Note: the PDK is modified. The flow below ran on ASAP7 with modified .lib files, in which the cells' delays, pin capacitances and power were randomly rescaled. The results are therefore not those of the original ASAP7. The other PDK files (.lef, .gds, wire RC) are unchanged.

--- config.mk ---
export PLATFORM = asap7
export DESIGN_NAME = sr_flag_arbiter
export DESIGN_NICKNAME = d
export VERILOG_FILES = /design/src/rtl/sr_arb_pkg.sv /design/src/rtl/sr.sv /design/src/rtl/sr_flag_arbiter.sv
export SDC_FILE = /design/constraint.sdc
export NUM_CORES = 1
export LEC_CHECK = 0
export ABC_AREA = 0
export BUFFER_PORTS_ARGS = -buffer_cell BUFx4_ASAP7_75t_R
export CELL_PAD_IN_SITES_DETAIL_PLACEMENT = 2
export CELL_PAD_IN_SITES_GLOBAL_PLACEMENT = 2
export CORE_MARGIN = 1
export CORE_UTILIZATION = 30
export CORNER = TC
export DETAILED_ROUTE_END_ITERATION = 8
export GPL_TIMING_DRIVEN = 0
export HOLD_SLACK_MARGIN = 12.0
export PLACE_DENSITY = 0.9
export SLEW_MARGIN = 5
export SYNTH_ARGS = -nofsm -noshare
export SYNTH_HDL_FRONTEND = slang
export SYNTH_SLANG_ARGS = --single-unit
export TC_NLDM_LIB_FILES = /design/modified/asap7sc7p5t_AO_RVT_TT_nldm_211120.lib /design/modified/asap7sc7p5t_INVBUF_RVT_TT_nldm_220122.lib /design/modified/asap7sc7p5t_OA_RVT_TT_nldm_211120.lib /design/modified/asap7sc7p5t_SIMPLE_RVT_TT_nldm_211120.lib /design/modified/asap7sc7p5t_SEQ_RVT_TT_nldm_220123.lib
--- constraint.sdc ---
# times in ps, capacitances in fF
create_clock -name clk -period 325 [get_ports clk]
set_input_delay 48.75 -clock clk [delete_from_list [all_inputs] [get_ports clk]]
set_output_delay 48.75 -clock clk [all_outputs]
set_load 5 [all_outputs]
--- src/rtl/sr_arb_pkg.sv ---
// Shared definitions for the round-robin set/reset flag arbiter.
// Holds op encodings, the requester-count bound and the index-width helper.
package sr_arb_pkg;

    localparam logic OP_CLR  = 1'b0;
    localparam logic OP_SET  = 1'b1;
    localparam int   MAX_REQ = 16;

    // Width of a requester index; never narrower than one bit.
    function automatic int idx_width(input int n);
        return (n <= 2) ? 1 : $clog2(n);
    endfunction

endpackage

--- src/rtl/sr.sv ---
// Set/reset flip-flop with synchronous active-low reset.
// Reset and R dominate S, so the output is defined even for S=R=1.
module sr (
    input  logic clk,
    input  logic n_rst,
    input  logic R,
    input  logic S,
    output logic Q
);

    always_ff @(posedge clk) begin
        if (!n_rst)
            Q <= 1'b0;
        else if (R)
            Q <= 1'b0;
        else if (S)
            Q <= 1'b1;
    end

endmodule

--- src/rtl/sr_flag_arbiter.sv ---
// Round-robin arbiter turning granted set/clear commands into registered S/R pulses.
// Define SR_ARB_LOCK_EN to make the flag a mutex with owner tracking and reject pulses.
module sr_flag_arbiter
    import sr_arb_pkg::*;
#(
    parameter int NUM_REQ = 4,
    parameter int IDW     = idx_width(NUM_REQ)
) (
    input  logic               clk,
    input  logic               n_rst,
    input  logic [NUM_REQ-1:0] req_valid,
    input  logic [NUM_REQ-1:0] req_op,
    output logic [NUM_REQ-1:0] gnt,
    output logic [IDW-1:0]     gnt_id,
    output logic               sr_s,
    output logic               sr_r,
    output logic               flag,
    output logic               err,
    output logic [IDW-1:0]     owner_id,
    output logic               owner_valid
);

    localparam logic [IDW:0]   NUM_REQ_W = (IDW+1)'(NUM_REQ);
    localparam logic [IDW-1:0] LAST_ID   = IDW'(NUM_REQ - 1);

    logic [IDW-1:0] ptr;
    logic [IDW:0]   cand_sum;
    logic [IDW-1:0] cand;
    logic           found;
    logic           hs;
    logic           win_op;

    always_comb begin
        // NOTE: every signal written here gets a default first, so no path leaves it unassigned and no latch is inferred.
        gnt      = '0;
        gnt_id   = '0;
        found    = 1'b0;
        cand_sum = '0;
        cand     = '0;
        for (int k = 0; k < NUM_REQ; k++) begin
            cand_sum = {1'b0, ptr} + (IDW+1)'(k);
            if (cand_sum >= NUM_REQ_W)
                cand_sum = cand_sum - NUM_REQ_W;
            cand = cand_sum[IDW-1:0];
            if (!found && req_valid[cand]) begin
                found     = 1'b1;
                gnt[cand] = 1'b1;
                gnt_id    = cand;
            end
        end
        if (!n_rst) begin
            gnt    = '0;
            gnt_id = '0;
        end
    end

    // gnt is already qualified by req_valid, so any grant bit is a handshake.
    assign hs     = |gnt;
    assign win_op = req_op[gnt_id];

    always_ff @(posedge clk) begin
        // NOTE: sequential state uses non-blocking assignments so every flop samples pre-edge values.
        if (!n_rst)
            ptr <= '0;
        else if (hs)
            ptr <= (gnt_id == LAST_ID) ? '0 : gnt_id + IDW'(1);
    end

`ifdef SR_ARB_LOCK_EN
    // Ownership follows the handshake rather than flag, so back-to-back sets resolve correctly.
    always_ff @(posedge clk) begin
        if (!n_rst) begin
            sr_s        <= 1'b0;
            sr_r        <= 1'b0;
            err         <= 1'b0;
            owner_valid <= 1'b0;
            owner_id    <= '0;
        end else begin
            sr_s <= 1'b0;
            sr_r <= 1'b0;
            err  <= 1'b0;
            if (hs) begin
                if (win_op == OP_SET) begin
                    if (!owner_valid) begin
                        sr_s        <= 1'b1;
                        owner_valid <= 1'b1;
                        owner_id    <= gnt_id;
                    end else begin
                        err <= 1'b1;
                    end
                end else if (owner_valid && owner_id == gnt_id) begin
                    sr_r        <= 1'b1;
                    owner_valid <= 1'b0;
                end else begin
                    err <= 1'b1;
                end
            end
        end
    end
`else
    always_ff @(posedge clk) begin
        if (!n_rst) begin
            sr_s <= 1'b0;
            sr_r <= 1'b0;
        end else begin
            sr_s <= hs && (win_op == OP_SET);
            sr_r <= hs && (win_op == OP_CLR);
        end
    end

    assign err         = 1'b0;
    assign owner_valid = 1'b0;
    assign owner_id    = '0;
`endif

    sr u_sr (
        .clk   (clk),
        .n_rst (n_rst),
        .R     (sr_r),
        .S     (sr_s),
        .Q     (flag)
    );

endmodule

--- asap7_excerpts/config.mk ---
# From asap7/config.mk (excerpt)
# The design's config.mk overrides what is set with ?=.
export DONT_USE_CELLS          = *x1p*_ASAP7* *xp*_ASAP7*
export DONT_USE_CELLS          += SDF* ICG*
export MIN_ROUTING_LAYER       ?= M2
export MIN_CLK_ROUTING_LAYER   ?= M4
export MAX_ROUTING_LAYER       ?= M7
--- asap7_excerpts/tech.lef ---
# From asap7/lef/asap7_tech_1x_201209.lef (excerpt)
LAYER M2
  TYPE ROUTING ;
  DIRECTION HORIZONTAL ;
  WIDTH 0.018 ;
  PITCH 0.045 0.036 ;
END M2
LAYER M3
  TYPE ROUTING ;
  DIRECTION VERTICAL ;
  PITCH 0.036 ;
  WIDTH 0.018 ;
END M3
LAYER M4
  TYPE ROUTING ;
  DIRECTION HORIZONTAL ;
  PITCH 0.048 ;
  WIDTH 0.024 ;
END M4
LAYER M5
  TYPE ROUTING ;
  DIRECTION VERTICAL ;
  PITCH 0.048 ;
  WIDTH 0.024 ;
END M5
LAYER M6
  TYPE ROUTING ;
  DIRECTION HORIZONTAL ;
  PITCH 0.064 ;
  WIDTH 0.032 ;
END M6
LAYER M7
  TYPE ROUTING ;
  DIRECTION VERTICAL ;
  PITCH 0.064 ;
  WIDTH 0.032 ;
  TYPE ROUTING ;
  DIRECTION VERTICAL ;
END M7
# From asap7/lef/asap7sc7p5t_28_R_1x_220121a.lef (excerpt)
SITE asap7sc7p5t
  CLASS CORE ;
  SIZE 0.054 BY 0.270 ;
END asap7sc7p5t
--- asap7_excerpts/setRC.tcl ---
# From asap7/setRC.tcl (excerpt)
# kohm/um and fF/um, for estimates until the routed wires are extracted.
set_layer_rc -layer M2 -resistance 4.62311E-02 -capacitance 1.84542E-01
set_layer_rc -layer M3 -resistance 3.63251E-02 -capacitance 1.53955E-01
set_layer_rc -layer M4 -resistance 2.03083E-02 -capacitance 1.89434E-01
set_layer_rc -layer M5 -resistance 1.93005E-02 -capacitance 1.71593E-01
set_layer_rc -layer M6 -resistance 1.18619E-02 -capacitance 1.76146E-01
set_layer_rc -layer M7 -resistance 1.25311E-02 -capacitance 1.47030E-01
set_wire_rc -signal -resistance 3.23151E-02 -capacitance 1.73323E-01
set_wire_rc -clock -resistance 5.13971E-02 -capacitance 1.44549E-01
--- asap7_excerpts/modified/cells.lib ---
/* modified .lib (not the original values) */
/* An excerpt, not the whole library; the values are the modified ones that the flow read. It holds,
   for a selection of cell families, the type with the most instances after synthesis of run 1. Some
   cells of the worst setup path after synthesis of run 1 are included. Some of that path's arcs
   have their delay table, with only the index points near the path's slews and loads. Of an arc's
   conditions, only those that set its delay on the path are kept. The other tables are samples, cut
   to their first index points. Units and nominal conditions, the same in each file, are given once.
   Everything else is left out. */
/* /design/modified/asap7sc7p5t_AO_RVT_TT_nldm_211120.lib (modified) */
library (asap7sc7p5t_AO_RVT_TT_nldm_211120) {
  delay_model : table_lookup;
  capacitive_load_unit (1,ff);
  leakage_power_unit : "1pW";
  time_unit : "1ps";
  voltage_unit : "1V";
  nom_voltage : 0.7;
  lu_table_template (delay_template_7x7_x1) {
    variable_1 : input_net_transition;
    variable_2 : total_output_net_capacitance;
  }
  power_lut_template (power_template_7x7_x1) {
    variable_1 : input_transition_time;
    variable_2 : total_output_net_capacitance;
  }
  cell (AO21x1_ASAP7_75t_R) {
    area : 0.08748;
    leakage_power () {
      value : 257.226;
    }
    pin (Y) {
      direction : output;
      function : "(A1 * A2) + (B)";
      timing () {
        related_pin : "A1";
        timing_sense : positive_unate;
        timing_type : combinational;
        cell_fall (delay_template_7x7_x1) {
          index_1 ("5, 10, 20");
          index_2 ("1.44, 2.88");
          values ( \
            "28.1987, 34.7198", \
            "30.0206, 36.554", \
            "34.0469, 40.5841" \
          );
        }
      }
      internal_power () {
        related_pin : "B";
        when : "(!A1 * !A2)";
        rise_power (power_template_7x7_x1) {
          index_1 ("5, 10");
          index_2 ("0.72, 1.44");
          values ( \
            "0.0778254, 0.080947", \
            "0.0746222, 0.0775675" \
          );
        }
      }
    }
    pin (A1) {
      direction : input;
      capacitance : 0.695031;
    }
    pin (A2) {
      direction : input;
      capacitance : 0.712525;
    }
    pin (B) {
      direction : input;
      capacitance : 0.713421;
    }
  }
}
/* /design/modified/asap7sc7p5t_INVBUF_RVT_TT_nldm_220122.lib (modified) */
library (asap7sc7p5t_INVBUF_RVT_TT_nldm_211120) {
  lu_table_template (delay_template_7x7_x1) {
    variable_1 : input_net_transition;
    variable_2 : total_output_net_capacitance;
  }
  cell (BUFx12f_ASAP7_75t_R) {
    area : 0.26244;
    pin (Y) {
      direction : output;
      function : "A";
      timing () {
        related_pin : "A";
        timing_sense : positive_unate;
        timing_type : combinational;
        cell_fall (delay_template_7x7_x1) {
          index_1 ("20, 40, 80");
          index_2 ("5.76, 11.52, 23.04");
          values ( \
            "19.244, 21.3428, 24.8402", \
            "24.554, 26.7222, 30.3162", \
            "31.8247, 34.1699, 37.9255" \
          );
        }
      }
    }
    pin (A) {
      direction : input;
      capacitance : 2.24916;
    }
  }
  cell (BUFx2_ASAP7_75t_R) {
    area : 0.0729;
    leakage_power () {
      value : 316.508;
    }
    pin (Y) {
      direction : output;
      function : "A";
    }
    pin (A) {
      direction : input;
      capacitance : 0.512908;
    }
  }
  cell (INVx1_ASAP7_75t_R) {
    area : 0.04374;
    leakage_power () {
      value : 103.341;
    }
    pin (Y) {
      direction : output;
      function : "!A";
      timing () {
        related_pin : "A";
        timing_sense : negative_unate;
        timing_type : combinational;
        cell_rise (delay_template_7x7_x1) {
          index_1 ("5, 10");
          index_2 ("0.72, 1.44, 2.88");
          values ( \
            "7.52879, 10.727, 16.9773", \
            "9.4823, 12.6613, 18.8711" \
          );
        }
      }
    }
    pin (A) {
      direction : input;
      capacitance : 0.595131;
    }
  }
}
/* /design/modified/asap7sc7p5t_OA_RVT_TT_nldm_211120.lib (modified) */
library (asap7sc7p5t_OA_RVT_TT_nldm_211120) {
  lu_table_template (delay_template_7x7_x1) {
    variable_1 : input_net_transition;
    variable_2 : total_output_net_capacitance;
  }
  power_lut_template (power_template_7x7_x1) {
    variable_1 : input_transition_time;
    variable_2 : total_output_net_capacitance;
  }
  cell (OA211x2_ASAP7_75t_R) {
    area : 0.11664;
    leakage_power () {
      value : 277.281;
    }
    pin (Y) {
      direction : output;
      function : "(A1 * B * C) + (A2 * B * C)";
      internal_power () {
        related_pin : "C";
        when : "(!A1 * A2 * B)";
        rise_power (power_template_7x7_x1) {
          index_1 ("5, 10");
          index_2 ("1.44, 2.88");
          values ( \
            "0.209819, 0.216711", \
            "0.207621, 0.214668" \
          );
        }
      }
    }
    pin (A1) {
      direction : input;
      capacitance : 0.575949;
    }
    pin (A2) {
      direction : input;
      capacitance : 0.609951;
    }
    pin (B) {
      direction : input;
      capacitance : 0.464698;
    }
    pin (C) {
      direction : input;
      capacitance : 0.477256;
    }
  }
  cell (OA21x2_ASAP7_75t_R) {
    area : 0.10206;
    pin (Y) {
      direction : output;
      function : "(A1 * B) + (A2 * B)";
      timing () {
        related_pin : "B";
        timing_sense : positive_unate;
        timing_type : combinational;
        when : "(A1 * !A2)";
        cell_rise (delay_template_7x7_x1) {
          index_1 ("10, 20, 40");
          index_2 ("2.88, 5.76, 11.52");
          values ( \
            "30.3463, 37.6344, 51.0851", \
            "32.9489, 40.2236, 53.6743", \
            "37.6313, 44.9698, 58.4677" \
          );
        }
      }
    }
    pin (A1) {
      direction : input;
      capacitance : 0.654527;
    }
    pin (A2) {
      direction : input;
      capacitance : 0.690171;
    }
    pin (B) {
      direction : input;
      capacitance : 0.675732;
    }
  }
}
/* /design/modified/asap7sc7p5t_SIMPLE_RVT_TT_nldm_211120.lib (modified) */
library (asap7sc7p5t_SIMPLE_RVT_TT_nldm_211120) {
  lu_table_template (delay_template_7x7_x1) {
    variable_1 : input_net_transition;
    variable_2 : total_output_net_capacitance;
  }
  cell (AND3x1_ASAP7_75t_R) {
    area : 0.08748;
    leakage_power () {
      value : 133.003;
    }
    pin (Y) {
      direction : output;
      function : "(A * B * C)";
      timing () {
        related_pin : "C";
        timing_sense : positive_unate;
        timing_type : combinational;
        cell_rise (delay_template_7x7_x1) {
          index_1 ("20, 40");
          index_2 ("0.72, 1.44");
          values ( \
            "28.6394, 32.7451", \
            "31.8315, 36.038" \
          );
        }
      }
    }
    pin (A) {
      direction : input;
      capacitance : 0.560267;
    }
    pin (B) {
      direction : input;
      capacitance : 0.525364;
    }
    pin (C) {
      direction : input;
      capacitance : 0.524675;
    }
  }
  cell (NAND2x1_ASAP7_75t_R) {
    area : 0.08748;
    leakage_power () {
      value : 145.977;
    }
    pin (Y) {
      direction : output;
      function : "(!A) + (!B)";
      timing () {
        related_pin : "B";
        timing_sense : negative_unate;
        timing_type : combinational;
        cell_rise (delay_template_7x7_x1) {
          index_1 ("10, 20, 40");
          index_2 ("1.44, 2.88, 5.76");
          values ( \
            "15.2756, 22.0891, 35.487", \
            "19.4647, 26.2757, 39.6145", \
            "26.1143, 34.668, 48.5068" \
          );
        }
      }
    }
    pin (A) {
      direction : input;
      capacitance : 1.01989;
    }
    pin (B) {
      direction : input;
      capacitance : 1.02004;
    }
  }
  cell (NOR3x1_ASAP7_75t_R) {
    area : 0.16038;
    leakage_power () {
      value : 202.362;
    }
    pin (Y) {
      direction : output;
      function : "(!A * !B * !C)";
      timing () {
        related_pin : "A";
        timing_sense : negative_unate;
        timing_type : combinational;
        cell_rise (delay_template_7x7_x1) {
          index_1 ("5, 10, 20");
          index_2 ("0.72, 1.44, 2.88");
          values ( \
            "8.70518, 11.5435, 17.057", \
            "9.98459, 12.9017, 18.3741", \
            "12.2616, 15.6162, 21.112" \
          );
        }
      }
    }
    pin (A) {
      direction : input;
      capacitance : 1.27636;
    }
    pin (B) {
      direction : input;
      capacitance : 1.23986;
    }
    pin (C) {
      direction : input;
      capacitance : 1.19814;
    }
  }
  cell (OR2x2_ASAP7_75t_R) {
    area : 0.08748;
    leakage_power () {
      value : 300.372;
    }
    pin (Y) {
      direction : output;
      function : "(A) + (B)";
      timing () {
        related_pin : "A";
        timing_sense : positive_unate;
        timing_type : combinational;
        cell_rise (delay_template_7x7_x1) {
          index_1 ("5, 10, 20");
          index_2 ("1.44, 2.88, 5.76");
          values ( \
            "22.9888, 27.1807, 34.6794", \
            "25.1808, 29.3924, 36.8946", \
            "29.3648, 33.5221, 41.0211" \
          );
        }
      }
    }
    pin (A) {
      direction : input;
      capacitance : 0.440844;
    }
    pin (B) {
      direction : input;
      capacitance : 0.453065;
    }
  }
  cell (TIELOx1_ASAP7_75t_R) {
    area : 0.04374;
    leakage_power () {
      value : 4.00653;
    }
    pin (L) {
      direction : output;
      function : "0";
    }
  }
}
/* /design/modified/asap7sc7p5t_SEQ_RVT_TT_nldm_220123.lib (modified) */
library (asap7sc7p5t_SEQ_RVT_TT_nldm_220123) {
  lu_table_template (delay_template_7x7) {
    variable_1 : input_net_transition;
    variable_2 : total_output_net_capacitance;
  }
  power_lut_template (passive_power_template_7x1) {
    variable_1 : input_transition_time;
  }
  cell (DFFHQNx1_ASAP7_75t_R) {
    area : 0.2916;
    leakage_power () {
      value : 443.392;
    }
    pin (QN) {
      direction : output;
      function : "IQN";
      timing () {
        related_pin : "CLK";
        timing_sense : non_unate;
        timing_type : rising_edge;
        cell_fall (delay_template_7x7) {
          index_1 ("5, 10");
          index_2 ("1.44, 2.88, 5.76");
          values ( \
            "47.5914, 55.4082, 67.0889", \
            "49.2245, 57.0421, 68.7232" \
          );
        }
      }
    }
    pin (CLK) {
      direction : input;
      capacitance : 0.50322;
      internal_power () {
        when : "(!D * !QN)";
        fall_power (passive_power_template_7x1) {
          index_1 ("5, 10");
          values ( \
            "0.625482, 0.621741" \
          );
        }
      }
    }
    pin (D) {
      direction : input;
      capacitance : 0.592351;
    }
    ff (IQN,IQNN) {
      clocked_on : "CLK";
      next_state : "!D";
    }
  }
}
The following results are with the modified .lib, not the original.
# Yosys cells after proc, flatten, opt, wreduce, memory -nomap -nowiden
# Index checks and enable logic that the tools add are counted.
# classes
magnitude_cmp,13
addsub,8
n_reduce_logical,14
mux,36
bitwise_logic,5
n_eq_ne,1
# ops
operator,n
2-bit 2-to-1 mux,10
4-bit 2-to-1 mux,5
2-bit by 3-bit < comparator with 1-bit output (second input constant),5
1-bit 2-to-1 mux,12
4-bit bitwise OR,3
1-bit binary-select mux with 2-bit select,5
3-bit greater-or-equal comparator (second input constant),3
1-bit logical AND,9
1-bit demux with 2-bit select,4
2-bit by 1-bit greater-or-equal comparator with 1-bit output (second input constant),4
2-bit by 1-bit subtractor with 2-bit output (second input constant),4
2-bit by 2-bit adder with 3-bit output (second input constant),2
4-bit OR reduction,1
2-bit by 1-bit adder with 3-bit output (second input constant),1
2-bit by 3-bit greater-or-equal comparator with 1-bit output (second input constant),1
1-bit logical NOT,3
2-bit by 1-bit adder with 2-bit output (second input constant),1
2-bit equality test (second input constant),1
1-bit NOT,2
2-bit OR reduction,1
# totals
inputBits,10
ff_bits,5
word_cells,81
output_inout_bits,13

# Depth between registers and ports, before layout
# Gate-level depths: netlist of run 1.
# logic_depth
word_depth,19
ltp_mapped,7

# By module
# A second synthesis of run 1 with hierarchy kept.
# hier_totals
hier_cells,58
area_unflattened_um2,6.430
# modules_own_cells
module,cells_per_inst,instances,area_per_inst_um2
sr_flag_arbiter,54,1,5.890
sr,4,1,0.539

# Least setup slack after synthesis of run 1
# Ideal clock, no wire load.
# synth_path
path_kind,flip-flop to output port
startpoint,register ptr[0]
endpoint,output port gnt[3]
path_stages_with_launch,7
setup_slack_ps,59.7
t_required_ps,276.2
t_arrival_ps,216.6
path_cell_list,DFFHQNx1 -> BUFx12f -> AO21x1 -> NAND2x1 -> OA21x2 -> AND3x1 -> BUFx2
# synth_via
elab_chain_cells,15
word_cells_on_any_way,60
cone_classes,7 x add/sub; 12 x order compare; 28 x mux; 3 x bitwise; 10 x reduce/logical
# synth_rtl
item,line,text
start: declaration,sr_flag_arbiter.sv:26,logic [IDW-1:0] ptr;
start signal: assignment,sr_flag_arbiter.sv:66,ptr <= (gnt_id == LAST_ID) ? '0 : gnt_id + IDW'(1);
"parallel branches: the longest is 13 deep, another holds 2-bit by 1-bit adder with 3-bit output",--,
4-bit 2-to-1 mux *,sr_flag_arbiter.sv:45,if (!found && req_valid[cand]) begin
4-bit 2-to-1 mux *,sr_flag_arbiter.sv:51,if (!n_rst) begin
end: declaration,sr_flag_arbiter.sv:13,"output logic [NUM_REQ-1:0] gnt,"
# Mark *: on every way between the ends. The select of a mux whose other input is x is not followed.

# Worst setup path in the final report of run 1
# layout_path
startpoint,register ptr[1]
endpoint,output port gnt_id[0]
# layout_via
elab_chain_cells,15
word_cells_on_any_way,37
cone_classes,7 x add/sub; 4 x order compare; 20 x mux; 6 x reduce/logical
# layout_rtl
item,line,text
"parallel branches: the longest is 13 deep, another holds 2-bit by 1-bit adder with 3-bit output",--,
2-bit 2-to-1 mux *,sr_flag_arbiter.sv:45,
2-bit 2-to-1 mux *,sr_flag_arbiter.sv:51,
end: declaration,sr_flag_arbiter.sv:14,"output logic [IDW-1:0] gnt_id,"
# Marked as above.

# The excerpt's cells in the synthesized netlist of run 1
# synth_cell_usage
lib_cell,n,total_area_um2
INVx1,9,0.394
AO21x1,7,0.612
OA211x2,6,0.700
DFFHQNx1,5,1.458
BUFx2,5,0.364
AND3x1,3,0.262
NAND2x1,3,0.262
OA21x2,2,0.204
OR2x2,2,0.175
BUFx12f,1,0.262
NOR3x1,1,0.160
TIELOx1,1,0.044
types not in the excerpt (16),29,4.039
all cells,74,8.938

# Cell delays on the worst setup path before layout of run 1
# Ideal clock, no wire load.
# synth_path_start
path_kind,flip-flop to output port
launch_clock_arrival_ps,0.0
# synth_arcs
lib_cell,arc,edge_in_out,input_transition_ps,load_cap_fF,arc_delay_ps,t_out_ps
DFFHQNx1,CLK->QN,rise->fall,0.0,2.25,50.3,50.3
BUFx12f,A->Y,fall->fall,28.7,7.80,22.3,72.7
AO21x1,A1->Y,fall->fall,9.3,1.57,30.3,103.0
NAND2x1,B->Y,fall->rise,19.0,2.15,22.4,125.4
OA21x2,B->Y,rise->rise,30.4,3.31,36.5,161.9
AND3x1,C->Y,rise->rise,23.2,0.51,28.0,189.8
BUFx2,A->Y,rise->rise,12.5,6.19,26.7,216.6
# synth_capture
t_arrival_ps,216.6
t_required_ps,276.2
setup_slack_ps,59.7

The following results are with the modified .lib, not the original.
==> summary.md, run 1 <==
| Metric | Value |
|---|---|
| Top cell type's share of synthesized area | 16.3% |
| Setup TNS | 0 ps |
| Die Ht | 7.46 um |
| Worst reg-to-reg path cell count | 7 |
| Via count | 786 |
| H-tree Lvls | 1 |
| Max Fanout on Critical Path | 5 |
| Finished Cell Area | 13.2 um^2 |
| CTS sink cnt | 5 |
| CTS Buf Count | 3 |
| Initial Util | 32.3% |
| Count of final hold-check violations | 0 |
| Worst Hold Class | input port to register |
| CP Launch Type | register |
| Max Slew Vio Count | 0 |
| Synth Instances | 74 |
| Total routed wirelength | 233 um |
| Clock Pin Slew Worst Setup and Hold Paths | 11 ps |
| ANT nets after route | 0 |
| CP endpoint kind | primary output |
| Fmax | 3.15 GHz |
| Gr usage total | 4.74% |
| M4 Resource Use GR | 2.10% |
| Worst-skew pair later-pin latency | 31 ps |
| Sequential area share after synthesis | 16.3% |
| First-pass GRT wire length | 343 um |
| Number of global-route vias before repair | 784 |
| Detailed Route Iter0 Violations | 14 |
| Synth Register Bits | 5 |
| Fin util | 47.7% |
| CP arrival | 269 ps |
| Number of max-cap violations | 0 |
| Avg WL per Cell | 1.57 um |
| Worst-Margin Slew | 61.8 ps |
| DIE WIDTH | 7.46 um |
| Count of input and output buffers | 16 |
| Adder-Cell Fraction of Synth Area | 0% |
| Status | completed |
| P_leak | 0.0249 uW |
| Largest family of logic cells by synthesized area | compound AO/OA/AOI/OAI gates |
| Worst Skew | 1.23 ps |
| Synthesized area per cell | 0.121 um^2 |
| DP Wirelength | 169 um |
| Die Area | 55.6 um^2 |
| Hold path depth | 3 |
| Area fraction in compound gates after synthesis | 46.7% |
| M3 Usage GRT | 9.78% |
| CTS tree | built |
| Cell taking the most area after synthesis | DFFHQNx1 |
| Warnings, synthesis | 1 |
| Crit path kind | register to primary output |
| Share of cells above drive strength 1 | 60.0% |
| Mapped Area | 8.94 um^2 |
| Row Count | 19 |
| Grt total ovfl | 0 |
| Tcrit/Tclk final | 97.6% |
| Required @ worst endpoint | 276 ps |
| Post-synthesis xor/xnor area fraction | 0% |
| DP Area | 11.8 um^2 |
| CTS root buffer | BUFx2 |
| Via density | 5.31 |
| Distinct cells, synth | 28 |
| GRT busiest layer | M3 |
| Setup Viol. Count Final | 0 |
| Fin Hold WS | 54.7 ps |
| Nets | 121 |
| Worst IR Drop VDD | 3.08 mV |
| Synth top area cells | DFFHQNx1 16%, AO211x2 10%, OA211x2 7.8% |
| DRC viols | 0 |
| Longest Clk Path Bufs | 2 |
| Simple-gate share of the synthesized area | 16.3% |
| Area delta synth->final | 47.8% |
| Post-layout min period | 317 ps |
| Placer Congestion | 0.457 |
| Core Area | 27.7 um^2 |
| Ant. Diodes | 0 |
| IO Pins | 23 |
| First-pass DRT Iterations | 2 |
| Slew margin rel. | 80.7% |
| Largest net degree at the start of global routing | 11 |
| Overall power | 115 uW |
| Pwr per Cell Area | 8680 nW/um^2 |
| M2 GRT Util | 9.03% |
sequential cells by signal, indices dropped and copies added, names as in the netlist:
signal  count
sr_r        1
ptr         2
u_sr.Q      1
sr_s        1
stage by stage:
step,instances,worst slack [ps]
finish,148,7.72
global route,148,-3.17
CTS,137,0.659
detailed placement,131,28.1
global placement,131,29.2
floorplan,77,59.7
where the power goes:
group          leakage [uW]  switching [uW]  total (uW)  internal, uW
Clock              0.000633            7.59        17.6          10.0
Combinational        0.0221            36.9        70.5          33.6
Sequential          0.00218            1.36        26.6          25.2
path summary, 6_finish.rpt:
check	start	endpoint	slack, ps
hold reg to reg	sr_r	u_sr.Q	76
setup reg to reg	ptr[0]	sr_s	35
hold / removal	n_rst	ptr[1]	55
setup / recovery	ptr[1]	gnt_id[0]	8
cell type report:
type | instances | area, um^2
clock buffers | 4 | 0.292
plain buffers | 10 | 1.12
inverters | 13 | 0.656
fillers | 201 | 14.5
multi-input cells | 45 | 5.63
tie cells | 4 | 0.175
repair buffers | 29 | 2.77
well taps | 38 | 1.11
flip-flops and latches | 5 | 1.46
cells in the final DEF, fill, tap and decap left out, types with 3 or more instances in the layout:
master / n
BUFx2: 10
OA211x2: 6
DFFHQNx1: 5
INVx1: 9
AO21x1: 7
TIELOx1: 4
BUFx3: 13
INVx2: 3
AO211x2: 4
OAI21x1: 3
BUFx4: 15
BUFx6f: 3
AND3x1: 3
NAND2x1: 3
cells in the mapped netlist:
cell type	instances
OAI21x1	3
NAND2x1	3
OA211x2	6
AND4x1	1
BUFx12f	1
BUFx6f	3
BUFx2	5
OR2x2	2
OA21x2	2
AND2x2	2
NOR3x1	1
AND2x4	1
DFFHQNx1	5
NOR2x1	1
AOI221x1	2
INVx4	1
AOI21x1	1
OR3x1	1
INVx1	9
TIELOx1	1
AO211x2	4
AO32x1	1
AND3x1	3
INVx2	3
BUFx3	1
AO221x1	2
AO21x1	7
OA31x2	2
cell families after synthesis:
| logic type | after synthesis |
|---|---|
| simple gates | 15 |
| other cells | 1 |
| flops | 5 |
| compound gates | 30 |
| buf+inv | 23 |
worst max-delay path, stage by stage, from the launching register on:
cell and delay, ps:
DFFHQNx1 52, BUFx6f 23, INVx4 12, AOI221x1 30, OA21x2 45, BUFx3 20
NAND2x1 14, INVx1 11, BUFx4 27
routing by layer:
metal | vias up | wire [um]
M7 | - | 0
M6 | 0 | 0
M5 | 0 | 10
M4 | 13 | 15
M3 | 31 | 118
M2 | 418 | 88
M1 | 324 | -
what timing repair did:
action,in CTS,in global routing
pin swaps,2,2
setup endpoints to repair,1,1
setup buffers,2,10
hold endpoints to repair,0,0
resized for setup,0,2
cloned,0,1
hold buffers,0,0
No activity file was read; power rests on OpenSTA's default activity.
==> run 2, diff against run 1 <==
Settings changed: CORE_UTILIZATION 30 to 32, CTS_BUF_LIST from default to BUFx8_ASAP7_75t_R, MAX_ROUTING_LAYER from default to M5, PLACE_DENSITY 0.9 to 0.94.
The following results are with the modified .lib, not the original.
==> run 2 against run 1 <==
Hold slack lost 0.58 ps; register-to-register slack better by 11 ps; critical endpoint is now gnt_id[1]; clock power increased by 97%; global-route usage is 3.0 points higher.
==> summary.md, run 2 (synthesized netlist as in run 1, its figures left out) <==
| Metric | Value |
|---|---|
| Longest Clk Path Bufs | 2 |
| Nets | 121 |
| Area delta synth->final | 52.0% |
| Core Area | 26.9 um^2 |
| Die Area | 53.1 um^2 |
| CTS sink cnt | 5 |
| P_leak | 0.0264 uW |
| RSZ-0062 raised after global routing | true |
| Max FFs per register | 2 |
| Worst-Margin Slew | 66.4 ps |
| Avg WL per Cell | 1.74 um |
| Largest Register | ptr |
| Max Fanout on Critical Path | 8 |
| Reg2Reg Setup Slack | 45 ps |
| Final setup margin | 3.79 ps |
| Worst R2R End | sr_s |
| Fin Hold WS | 54.1 ps |
| Worst Hold Class | input port to register |
| CP endpoint kind | primary output |
| Crit path from | ptr[0] |
| RR Startpoint | ptr[0] |
| DP Area | 11.8 um^2 |
| CP arrival | 272 ps |
| Ant. Diodes | 0 |
| Most frequent cells in the layout | 14 x BUFx3, 14 x BUFx4, 10 x INVx1 |
| Largest net degree at the start of global routing | 11 |
| Crit-path slowest cell | DFFHQNx1 |
| Detailed Route Iter0 Violations | 20 |
| WL M4 | 17 um |
| Required @ worst endpoint | 276 ps |
| Die Ht | 7.28 um |
| Max incr delay on CP | 47 ps |
| CP Launch Type | register |
| Setup Viol. Count Final | 0 |
| Via density | 5.38 |
| Routed length on M2 | 87 um |
| Row Count | 19 |
| Finished Cell Area | 13.6 um^2 |
| Clock Pin Slew Worst Setup and Hold Paths | 8 ps |
| DIE WIDTH | 7.28 um |
| ANT nets after route | 0 |
| Worst Skew | 0.593 ps |
| Status | completed |
| Count of final hold-check violations | 0 |
| Number of max-cap violations | 0 |
| Post-layout min period | 321 ps |
| Critical path depth | 7 |
| DR WL M3 | 138 um |
| Non-filler cells, final | 148 |
| Pre-CTS WS | 28.2 ps |
| CTS root buffer | BUFx8 |
| Worst IR Drop VDD | 3.66 mV |
| Total routed wirelength | 257 um |
| Cell family with most CP delay | buffers and inverters |
| Critical path endpoint | gnt_id[1] |
| Number of global-route vias before repair | 791 |
| Share of cells above drive strength 1 | 60.0% |
| Crit path buffers/inverters | 5 |
| Most numerous cell on the critical path | INVx1 |
| Fmax | 3.11 GHz |
| Count of input and output buffers | 16 |
| Tcrit/Tclk final | 98.8% |
| Placer Congestion | 0.480 |
| Slew margin rel. | 79.2% |
| Number of hold buffers added after CTS | 0 |
| First-pass DRT Iterations | 4 |
| IO Pins | 23 |
| CTS tree | built |
| H-tree Lvls | 1 |
| Worst-skew pair later-pin latency | 36 ps |
| Pwr per Cell Area | 9800 nW/um^2 |
| Crit path kind | register to primary output |
| Max Slew Vio Count | 0 |
| Setup TNS | 0 ps |
| Dpl cells | 131 |
| CTS Buf Count | 3 |
| Gr usage total | 7.71% |
| Initial Util | 33.3% |
| First-pass GRT wire length | 380 um |
| DP Wirelength | 169 um |
| Worst reg-to-reg path cell count | 8 |
| Via count | 796 |
| Crit-path cells | BUFx12 > BUFx3 > AO21x1 > INVx1 > AO221x1 > INVx1 > BUFx4 |
| Grt total ovfl | 0 |
| DRC viols | 0 |
-- run 2: where the power goes --
group          switching [uW]  internal (uW)  total, uW
Combinational            38.3           33.8       72.1
Sequential               1.13           25.3       26.4
Clock                    8.83           25.8       34.6
-- run 2: what timing repair did --
| item | 4_1_cts | 5_1_grt |
|---|---|---|
| pin swaps | 2 | 2 |
| resized for setup | 0 | 5 |
| setup buffers | 4 | 9 |
| hold endpoints to repair | 0 | 0 |
| endpoints found under the setup margin | 1 | 4 |
-- run 2: worst min path at each step --
| stage | startpoint | to | slack (ps) | cells past startpoint |
|---|---|---|---|---|
| 2_1_floorplan | sr_r | u_sr.Q | 75 | 1 |
| 3_3_place_gp | sr_r | u_sr.Q | 75 | 1 |
| 3_5_place_dp | sr_r | u_sr.Q | 77 | 1 |
| 4_1_cts | n_rst | ptr[1] | 53 | 3 |
| 5_1_grt | n_rst | ptr[1] | 57 | 3 |
| 6_report | n_rst | ptr[1] | 54 | 3 |
-- run 2: final cells by class --
cell class,count,area (um^2)
tie,4,0.175
clock inverter,1,0.0437
multi-input combinational,45,5.69
tap,38,1.11
sequential,5,1.46
fill,185,13.3
buffer,10,1.12
timing repair buffer,29,2.80
inverter,13,0.671
clock buffer,3,0.525
-- run 2: worst reg2reg max path: cells and delay by family (launching register included) --
kind | cells | stage delay, ps
buffers and inverters | 4 | 81
AO/OA/AOI/OAI | 4 | 146
flip-flops | 1 | 47
-- run 2: metal layers --
layer  share of wire (%)  vias up  global-route usage, %
M7                     0        -                      -
M6                     0        0                      -
M5                   5.4        0                   2.82
M4                   6.6       16                   1.54
M3                    54       44                   13.5
M2                    34      412                   10.7
M1                     -      324                      -
-- run 2: per-stage QoR --
stage,util [%],total power (uW)
2_1_floorplan,-,75.5
3_3_place_gp,44.0,86.4
3_5_place_dp,44.0,87.5
4_1_cts,47.4,125
5_1_grt,50.6,138
6_report,50.6,133
==> run 3, diff against run 2 <==
Clock period 325 ps to 360 ps, I/O delays scaled along.
The following results are with the modified .lib, not the original.
==> run 3 against run 2 <==
Clock power shrank 11%; sequential power down 9.1%; total power down 18%; utilization down 4.5 points; largest power group unchanged; worst setup slack gained 20 ps; cell count is 8.8% lower.
==> summary.md, run 3 (synthesized netlist as in run 1, its figures left out) <==
| Metric | Value |
|---|---|
| Status | completed |
| Post-layout min period | 336 ps |
| IO Pins | 23 |
| Via density | 5.34 |
| Most common cell after layout, fill and taps aside | BUFx4 |
| CTS Buf Count | 3 |
| P_leak | 0.0226 uW |
| CTS sink cnt | 5 |
| DRC viols | 0 |
| Fillers | 177 |
| Die Ht | 7.28 um |
| Initial Util | 33.3% |
| Worst-Margin Slew | 61.4 ps |
| Slew margin rel. | 80.8% |
| Area delta synth->final | 38.5% |
| Total routed wirelength | 192 um |
| RSZ-0062 raised after global routing | false |
| Post-CTS Setup Bufs | 0 |
| Largest Register | ptr |
| ANT nets after route | 0 |
| Max Slew Vio Count | 0 |
| Number of global-route vias before repair | 760 |
| Tcrit/Tclk final | 93.5% |
| CP arrival | 283 ps |
| Worst-skew pair later-pin latency | 36 ps |
| Multi-input gate area | 5.63 um^2 |
| H-tree Lvls | 1 |
| First-pass GRT wire length | 334 um |
| Via count | 721 |
| DP Area | 11.8 um^2 |
| Required @ worst endpoint | 306 ps |
| Clock Pin Slew Worst Setup and Hold Paths | 8 ps |
| Worst Hold Class | input port to register |
| Max FFs per register | 2 |
| Core Area | 26.9 um^2 |
| CTS root buffer | BUFx8 |
| Fin util | 46.1% |
| Die Area | 53.1 um^2 |
| CP Launch Type | register |
| Count of input and output buffers | 16 |
| DP Wirelength | 169 um |
| Post-CTS Resized | 0 |
| Row Count | 19 |
| Share of cells above drive strength 1 | 53.6% |
| Setup TNS | 0 ps |
| Gr usage total | 6.47% |
| CTS tree | built |
| Worst Skew | 0.487 ps |
| Max Fanout on Critical Path | 9 |
| Finished Cell Area | 12.4 um^2 |
| First-pass DRT Iterations | 2 |
| Placer Congestion | 0.480 |
| Grt total ovfl | 0 |
| Pwr per Cell Area | 8820 nW/um^2 |
| Longest Clk Path Bufs | 2 |
| Fmax | 2.97 GHz |
| Ant. Diodes | 0 |
| Most frequent cells in the layout | 16 x BUFx4, 10 x INVx1, 7 x AO21x1 |
| Setup Viol. Count Final | 0 |
| Nets | 108 |
| Worst IR Drop VDD | 3.25 mV |
| DIE WIDTH | 7.28 um |
| Count of final hold-check violations | 0 |
| Number of hold buffers added after CTS | 0 |
| Crit path kind | register to primary output |
| Largest net degree at the start of global routing | 11 |
| Avg WL per Cell | 1.42 um |
| Detailed Route Iter0 Violations | 10 |
| CP endpoint kind | primary output |
| Number of max-cap violations | 0 |
| FF/Latch Area | 1.46 um^2 |
==> run 3: metal layers <==
metal	global-route usage, %	vias to the layer above	wire (um)
M7	-	-	0
M6	-	0	0
M5	2.33	0	11
M4	1.54	14	14
M3	10.4	32	94
M2	9.93	377	73
M1	-	298	-
==> run 3: where the power goes <==
group / leakage, uW / internal [uW] / switching, uW / total, uW
sequential: 0.00218 / 22.8 / 1.21 / 24.0
clock: 0.00171 / 23.3 / 7.55 / 30.8
combinational: 0.0187 / 23.7 / 30.6 / 54.3
==> run 3: per-stage QoR <==
step	setup slack (ps)	hold slack (ps)	power (uW)	instances
after global routing	14.5	62.5	113	135
final	23.5	57.3	109	135
after global placement	54.5	74.8	78.0	131
after detailed placement	52.7	77.2	79.0	131
after CTS	23.4	58.4	110	135
after floorplan	85.9	74.6	68.2	77
==> run 3: area by class of cell <==
cell class / instances / area share, %
timing repair buffer: 16 / 13.2
tie: 4 / 1.41
tap: 38 / 8.95
clock buffer: 3 / 4.24
inverter: 13 / 5.30
clock inverter: 1 / 0.353
buffer: 10 / 9.31
multi-input combinational: 45 / 45.5
sequential: 5 / 11.8
==> run 3: worst max-delay path, stage by stage (launching register included) <==
cell	delay [ps]
DFFHQNx1	53
BUFx12f	22
AO21x1	32
NAND2x1	24
OA21x2	38
AND3x1	29
BUFx2	19
BUFx4	26
==> run 3: path summary, 6_finish.rpt <==
check / end / slack [ps] / cells past startpoint / start
hold / removal: ptr[1] / 57 / 3 / n_rst
setup reg to reg: sr_s / 97 / 6 / ptr[1]
setup / recovery: gnt[3] / 24 / 7 / ptr[0]
hold reg to reg: u_sr.Q / 78 / 1 / sr_r
